`config.mk`:
```
export PLATFORM = asap7
export DESIGN_NAME = display_scan
export DESIGN_NICKNAME = d
export VERILOG_FILES = /design/src/rtl/display_scan.sv
export SDC_FILE = /design/constraint.sdc
export NUM_CORES = 1
export LEC_CHECK = 0
export CORE_MARGIN = 2.5
export CORE_UTILIZATION = 45
export CORNER = BC
export DETAILED_ROUTE_END_ITERATION = 8
export DONT_BUFFER_PORTS = 1
export PLACE_DENSITY = 0.67
export SKIP_CTS_REPAIR_TIMING = 1
export SYNTH_ARGS = -nofsm -noshare
export SYNTH_HDL_FRONTEND = slang
export SYNTH_HIERARCHICAL = 1
export SYNTH_MINIMUM_KEEP_SIZE = 0
export SYNTH_SLANG_ARGS = --single-unit
```
`constraint.sdc`:
```
# times in ps, capacitances in fF
create_clock -name clk -period 530 [get_ports clk]
set_input_delay 0 -clock clk [delete_from_list [all_inputs] [get_ports clk]]
set_output_delay 0 -clock clk [all_outputs]
set_load 2 [all_outputs]
```
`src/rtl/display_scan.sv`:
```
// display_scan: time-multiplexed multi-digit scanner feeding a shared
// BCD-to-7-segment decoder. Per-digit codes are double-buffered (shadow ->
// disp) and committed only at frame boundaries. Each digit slot opens with
// a short blanking gap to suppress ghosting.

// One digit lane: capture register plus displayed register.
module display_scan_digit (
    input  logic       clk,
    input  logic       rst_n,
    input  logic       load,
    input  logic       commit,
    input  logic [3:0] din,
    output logic [3:0] disp
);
    logic [3:0] shadow;

    // Capture on load; on commit take din directly if it arrives on the same edge.
    always_ff @(posedge clk or negedge rst_n) begin
        if (!rst_n) begin
            shadow <= 4'd0;
            disp   <= 4'd0;
        end else begin
            if (load)   shadow <= din;
            if (commit) disp   <= load ? din : shadow;
        end
    end
endmodule

module display_scan #(
    parameter int DIGITS = 4,
    parameter int DIV    = 1000,
    parameter int BLANK  = 2
) (
    input  logic                  clk,
    input  logic                  rst_n,
    input  logic                  en,
    input  logic                  load,
    input  logic [4*DIGITS-1:0]   din,
    output logic [3:0]            bcd,
    output logic [DIGITS-1:0]     dig_en,
    output logic                  blank,
    output logic                  frame
);
    localparam int CW = $clog2(DIV);
    localparam int IW = $clog2(DIGITS);

    logic [CW-1:0]            cnt;
    logic [IW-1:0]            idx;
    logic                     pending;
    logic [DIGITS-1:0][3:0]   disp;
    logic [DIGITS-1:0][3:0]   din_v;
    logic                     slot_end;
    logic                     last_dig;
    logic                     boundary;
    logic                     commit;
    logic                     in_blank;

    assign din_v    = din;
    assign slot_end = (cnt == CW'(DIV - 1));
    assign last_dig = (idx == IW'(DIGITS - 1));
    assign boundary = en & slot_end & last_dig;
    assign commit   = boundary & (pending | load);

    // Blanking window at the start of each slot; vanishes entirely when BLANK=0.
    generate
        if (BLANK > 0) begin : g_blank
            assign in_blank = (cnt < CW'(BLANK));
        end else begin : g_noblank
            assign in_blank = 1'b0;
        end
    endgenerate

    generate
        for (genvar k = 0; k < DIGITS; k++) begin : g_dig
            display_scan_digit u_dig (
                .clk    (clk),
                .rst_n  (rst_n),
                .load   (load),
                .commit (commit),
                .din    (din_v[k]),
                .disp   (disp[k])
            );
        end
    endgenerate

    // Slot prescaler and digit index; disabling parks both at zero.
    always_ff @(posedge clk or negedge rst_n) begin
        if (!rst_n) begin
            cnt <= '0;
            idx <= '0;
        end else if (!en) begin
            cnt <= '0;
            idx <= '0;
        end else if (slot_end) begin
            cnt <= '0;
            idx <= last_dig ? '0 : idx + IW'(1);
        end else begin
            cnt <= cnt + CW'(1);
        end
    end

    // Pending flag: a load on the boundary edge is committed at once.
    always_ff @(posedge clk or negedge rst_n) begin
        if (!rst_n)        pending <= 1'b0;
        else if (boundary) pending <= 1'b0;
        else if (load)     pending <= 1'b1;
    end

    // Registered outputs derived from the current slot position.
    always_ff @(posedge clk or negedge rst_n) begin
        if (!rst_n) begin
            bcd    <= 4'd0;
            dig_en <= '0;
            blank  <= 1'b1;
            frame  <= 1'b0;
        end else begin
            frame <= boundary;
            if (!en || in_blank) begin
                dig_en <= '0;
                blank  <= 1'b1;
            end else begin
                dig_en <= DIGITS'(1) << idx;
                blank  <= 1'b0;
                bcd    <= disp[idx];
            end
        end
    end
endmodule

```
==> results_dict.tcl, run 1 <==
set metrics [dict create \
    fin_area_um2 47.76 \
    cts-root-buf "BUFx2" \
    io_buffers 0 \
    clk_path_buf_depth 2 \
    num_vias 2451 \
    worst_ep_arrival_time_ps 303 \
    h-tree-depth 2 \
    critPathBufInv 1 \
    yosys-top-cells-area "DFFASRHQNx1, NAND2x1, INVx1, OA21x2, AO21x2" \
    powerDensity_mw_per_mm2 5464 \
    p_leak_nw 22.52 \
    clk_pin_slew_ps 36 \
    required_ps 560 \
    post_drt_wl_per_cell_um 1.466 \
    whs_ps -3.389 \
    startpoint_type "flip-flop" \
    dp_cells 365 \
    finClkSkew_ps 4.634 \
    drv_cap 0 \
    insertion_delay_ps 43 \
    fin_crit_sh_pct 51.53 \
    cts_tree "done" \
    crit_path_frequent_cell "OA21x2" \
    status "complete, but fails checks" \
    postRouteWirelength_um 654 \
    endpoint_kind "flip-flop" \
    rows 33 \
    syn_area_um2 38.91 \
    path_class "reg2reg" \
    fin_nets 399 \
    fin_setup_tns_ps 0 \
    final-instance-count-excl-fill 446 \
    worst_pin_slew_ps 184.9 \
    multi_input_area_um2 14.48 \
    critPathTopFamily "simple AND/OR/NAND/NOR gates" \
    n_antenna_cell 0 \
    synth_cell_types 26 \
    hold_viol_final 4 \
    yosysTopAreaCellShare_pct 53.58 \
    syn2layout_area_growth_pct 22.74 \
    grt_pass1_wl_um 996 \
    crit_cells 7 \
    peakVddDrop_uv 1658 \
    ant_nets 0 \
    drc 0 \
    regArea_um2 20.85 \
    grt_pass1_vias 1947 \
    dpl-instance-area_um2 41.86 \
    drt_iter0_drc 84 \
    setup_viol 0 \
    violations "hold timing" \
    crit_chain "OR3x2, OR5x1, NOR2x2, OA21x2, INVx1, NAND2x1, OA21x2" \
    num_io_pins 30 \
    yosysSeqAreaShare_pct 53.58 \
    dr.pass1.iters 3 \
    worstRegToRegCells 7 \
    ys_ff_latch 55 \
    period_minus_slack_ps 273.1 \
    min_path_type "in2async" \
    globalplace.congestion 0.5427 \
    max-slew-margin-rel_pct 42.20 \
    grt_overflow 0 \
    worst_path_largest_cell_delay_ps 60 \
    fin_util_pct 58.05 \
    rsz0062_at_grt "no" \
    path_max_fanout 12 \
    dp_hpwl_um 451.3 \
    fmax_mhz 3661 \
    fillCellCount 434 \
    core_um2 82.27 \
    grt.total_usage_pct 3.645 \
    syn_inst 258 \
    initial_core_util_pct 47.30 \
    cp_slowest_cell "DFFASRHQNx1" \
    slew_violations 0 \
    yosysTopAreaCell "DFFASRHQNx1" \
    via_per_inst 5.496 \
    yosys_warnings 36 \
    die_width_um 14.30 \
    cts_inserted_buffers 5 \
    clkSinkCount 55 \
    die_h_um 14.30 \
    dieArea_um2 204.5 \
    avgSynthCellArea_um2 0.1508 \
    grt_max_degree 56 \
    drive_gt1_share_pct 38.68 \
]
-- registers in the layout, indices dropped and copies added (netlist names) --
| register | count |
|---|---|
| bcd | 4 |
| blank | 1 |
| cnt | 10 |
| dig_en | 4 |
| frame | 1 |
| g_dig.u_dig/disp | 16 |
| g_dig.u_dig/shadow | 16 |
| idx | 2 |
| pending | 1 |
-- power breakdown --
group,switching [mW],internal [mW]
Sequential,0.00853,0.133
Clock,0.0487,0.0176
Combinational,0.0274,0.0255
Total,0.0847,0.176
-- worst reg2reg max path, delay by kind of cell, from the launching register on --
family / cells / stage delay [ps]
flops: 1 / 60
compound gates: 2 / 51
simple gates: 4 / 118
buf+inv: 1 / 32
-- cells by family after synthesis --
family | synth area share [%]
compound gates | 13.83
xor+xnor | 1.686
buf+inv | 8.655
flops | 53.58
other cells | 0.5620
simple gates | 21.69
-- synth_stat cells (all sizes together) --
cell,number
DFFASRHQN,55
INV,50
NAND2,29
NOR2,18
OA21,13
OR3,13
AO21,12
AND3,11
AND2,10
BUF,9
OA211,8
OAI21,7
OR2,6
TIEHI,5
AO31,4
XOR2,3
OR5,2
AND4,1
OA22,1
XNOR2,1
-- metrics by stage --
step	total power, mW	setup slack, ps
final	0.2610	256.9
after global routing	0.2702	246.9
after CTS	0.2442	259.2
after detailed placement	0.1800	266.1
after global placement	0.1795	270.2
after floorplan	0.1796	287.6
-- placed cells by master (no fill, tap or decap), types with 3 or more instances in the layout --
cell	Yosys	final
NAND2x1	29	29
AO31x2	4	4
NOR2x1	12	12
TIEHIx1	5	55
OA211x2	8	8
NOR2x2	6	6
OA21x2	13	13
INVx1	49	49
XOR2x2	3	3
OAI21x1	7	7
OR3x1	12	12
DFFASRHQNx1	55	55
AND3x1	10	10
OR2x2	6	6
BUFx2	2	79
AND2x2	8	8
AO21x2	12	12
-- path summary, 6_finish.rpt --
path / from / end / slack, ps
max in group asynchronous: rst_n / blank / 467
min: rst_n / g_dig[0].u_dig/shadow[1] / -3
min reg2reg: bcd[2] / bcd[2] / 39
max reg2reg: cnt[1] / g_dig[0].u_dig/disp[2] / 257
min in group clk: din[5] / g_dig[1].u_dig/shadow[1] / 3
max: cnt[1] / g_dig[0].u_dig/disp[2] / 257
-- area by class of cell --
cell class	count	share of cell area (%)
clock buffer	6	0.9158
inverter	50	4.609
timing repair buffer	73	11.14
multi-input combinational	139	30.31
tie	55	5.037
sequential	55	43.65
clock inverter	2	0.3053
tap	66	4.029
-- layer usage --
| metal | global-route usage [%] | wire, um | vias up |
|---|---|---|---|
| M4 | 2.370 | 71 | 16 |
| M6 | 0 | 0 | 0 |
| M7 | 0 | 0 | - |
| M3 | 6.181 | 304 | 110 |
| M5 | 1.119 | 22 | 0 |
| M1 | - | - | 985 |
| M2 | 8.321 | 255 | 1340 |
Note: power is estimated with default switching activity, not from simulation.
==> inputs of run 2 (changes only) <==
==> constraint.sdc (replaced) <==
# times in ps, capacitances in fF
create_clock -name clk -period 270 [get_ports clk]
set_input_delay 0 -clock clk [delete_from_list [all_inputs] [get_ports clk]]
set_output_delay 0 -clock clk [all_outputs]
set_load 2 [all_outputs]
==> results_dict.tcl, run 2 (synthesized netlist as in run 1, its figures left out) <==
set metrics [dict create \
    status "finished, final reports clean" \
    powerDensity_mw_per_mm2 10620 \
    drt_iter0_drc 98 \
    rows 33 \
    reg2reg_from "cnt[0]" \
    dp_hpwl_um 458.4 \
    drc 0 \
    critPathBufInv 1 \
    min_path_type "in2reg" \
    hold_start "din[15]" \
    dr.pass1.iters 4 \
    grt_overflow 0 \
    p_leak_nw 23.08 \
    wl_m4_um 52 \
    whs_ps 3.587 \
    die_width_um 14.30 \
    fin_nets 406 \
    clk_path_buf_depth 2 \
    hold_viol_final 0 \
    h-tree-depth 2 \
    drv_cap 0 \
    insertion_delay_ps 43 \
    worst_pin_slew_ps 173.1 \
    grt_max_degree 56 \
    core_um2 82.27 \
    fin_area_um2 48.32 \
    worst_ep_arrival_time_ps 267 \
    fin_setup_tns_ps 0 \
    final_cell_mix "BUFx2, DFFASRHQNx1, TIEHIx1, INVx1, NAND2x1" \
    path_class "reg2reg" \
    required_ps 299 \
    post_drt_wl_per_cell_um 1.477 \
    ant_nets 0 \
    top_regs "g_dig.u_dig/disp (16), g_dig.u_dig/shadow (16), cnt (10)" \
    clkSinkCount 55 \
    rsz0062_at_grt "no" \
    via_per_inst 5.492 \
    die_h_um 14.30 \
    n_antenna_cell 0 \
    fin_util_pct 58.73 \
    io_buffers 0 \
    crit_chain "OR3x2, OR5x1, NOR2x2, OA21x2, INVx1, NAND2x1, OA21x2" \
    dieArea_um2 204.5 \
    cp_slowest_cell "DFFASRHQNx1" \
    peakVddDrop_uv 2704 \
    r2r_slack_ps 32 \
    slew_violations 0 \
    worstRegToRegCells 7 \
    finClkSkew_ps 4.740 \
    num_vias 2488 \
    critPathTopFamily "simple AND/OR/NAND/NOR gates" \
    grt_pass1_wl_mm 1.006 \
    fin_crit_sh_pct 88.18 \
    setup_viol 0 \
    whs_endpoint "g_dig[3].u_dig/shadow[3]" \
    min_path_cells 5 \
    max-slew-margin-rel_pct 45.90 \
    final_common_cell "BUFx2" \
    clk_pin_slew_ps 35 \
    cts_tree "done" \
    fmax_mhz 4200 \
    worst_path_largest_cell_delay_ps 60 \
    syn2layout_area_growth_pct 24.17 \
    drt-m2-wl_um 282 \
    grt.total_usage_pct 3.665 \
    globalplace.congestion 0.5419 \
    cts-root-buf "BUFx2" \
    dpl-instance-area_um2 42.12 \
    period_minus_slack_ps 238.1 \
    cts_inserted_buffers 5 \
    regToRegEndpoint "g_dig[0].u_dig/disp[2]" \
    startpoint_type "flip-flop" \
    initial_core_util_pct 47.30 \
    endpoint_kind "flip-flop" \
    num_io_pins 30 \
    grt_pass1_vias 2033 \
    wl_m3_um 310 \
    crit_path_frequent_cell "OA21x2" \
    path_max_fanout 7 \
    drive_gt1_share_pct 39.79 \
    postRouteWirelength_um 669 \
]
run 2: cell count changes in the layout (fill, tap and decap cells not counted):
cell / change
BUFx2: +4
BUFx3: +3
run 2: worst max path at each step:
stage / startpoint / endpoint / slack (ps) / cells past startpoint
after detailed placement: cnt[1] / g_dig[0].u_dig/disp[1] / 40 / 7
final: cnt[0] / g_dig[0].u_dig/disp[2] / 32 / 7
after global routing: cnt[1] / g_dig[2].u_dig/disp[1] / 25 / 7
after global placement: cnt[1] / g_dig[0].u_dig/disp[3] / 43 / 7
after floorplan: cnt[1] / g_dig[0].u_dig/disp[1] / 28 / 8
after CTS: cnt[1] / g_dig[0].u_dig/disp[2] / 33 / 7
run 2: stage by stage:
stage	total power, mW	cells	setup WS [ps]
after floorplan	0.3524	308	27.63
after global placement	0.3524	368	43.22
after detailed placement	0.3530	368	40.20
after CTS	0.4786	376	32.59
after global routing	0.5335	453	25.25
final	0.5130	453	31.92
run 2: cell type report:
class | count | area (um^2)
inverters | 50 | 2.202
fillers | 420 | 33.96
repair buffers | 80 | 5.876
multi-input cells | 139 | 14.48
tie cells | 55 | 2.406
well taps | 66 | 1.925
clock inverters | 2 | 0.1458
flip-flops and latches | 55 | 20.85
clock buffers | 6 | 0.4374
run 2: metal layers:
layer | share of wire (%) | vias to the layer above | GRT usage (%)
M7 | 0 | - | 0
M6 | 0 | 0 | 0
M5 | 3.6 | 0 | 1.196
M4 | 7.8 | 13 | 2.123
M3 | 46 | 92 | 6.325
M2 | 42 | 1385 | 8.419
M1 | - | 998 | -
run 2: power breakdown:
group | switching (mW) | leakage, nW | internal [mW] | total (mW)
clock | 0.0946 | 0.359 | 0.0346 | 0.129
combinational | 0.0542 | 16.3 | 0.0515 | 0.106
sequential | 0.0168 | 6.39 | 0.261 | 0.278
total | 0.166 | 23.1 | 0.347 | 0.513
run 2: worst register-to-register path: cells and delay by family, from the launching register on:
family                 cells  stage delay, ps
AO/OA/AOI/OAI              2              43
buffers and inverters      1              24
flip-flops                 1              60
AND/OR/NAND/NOR            4              98
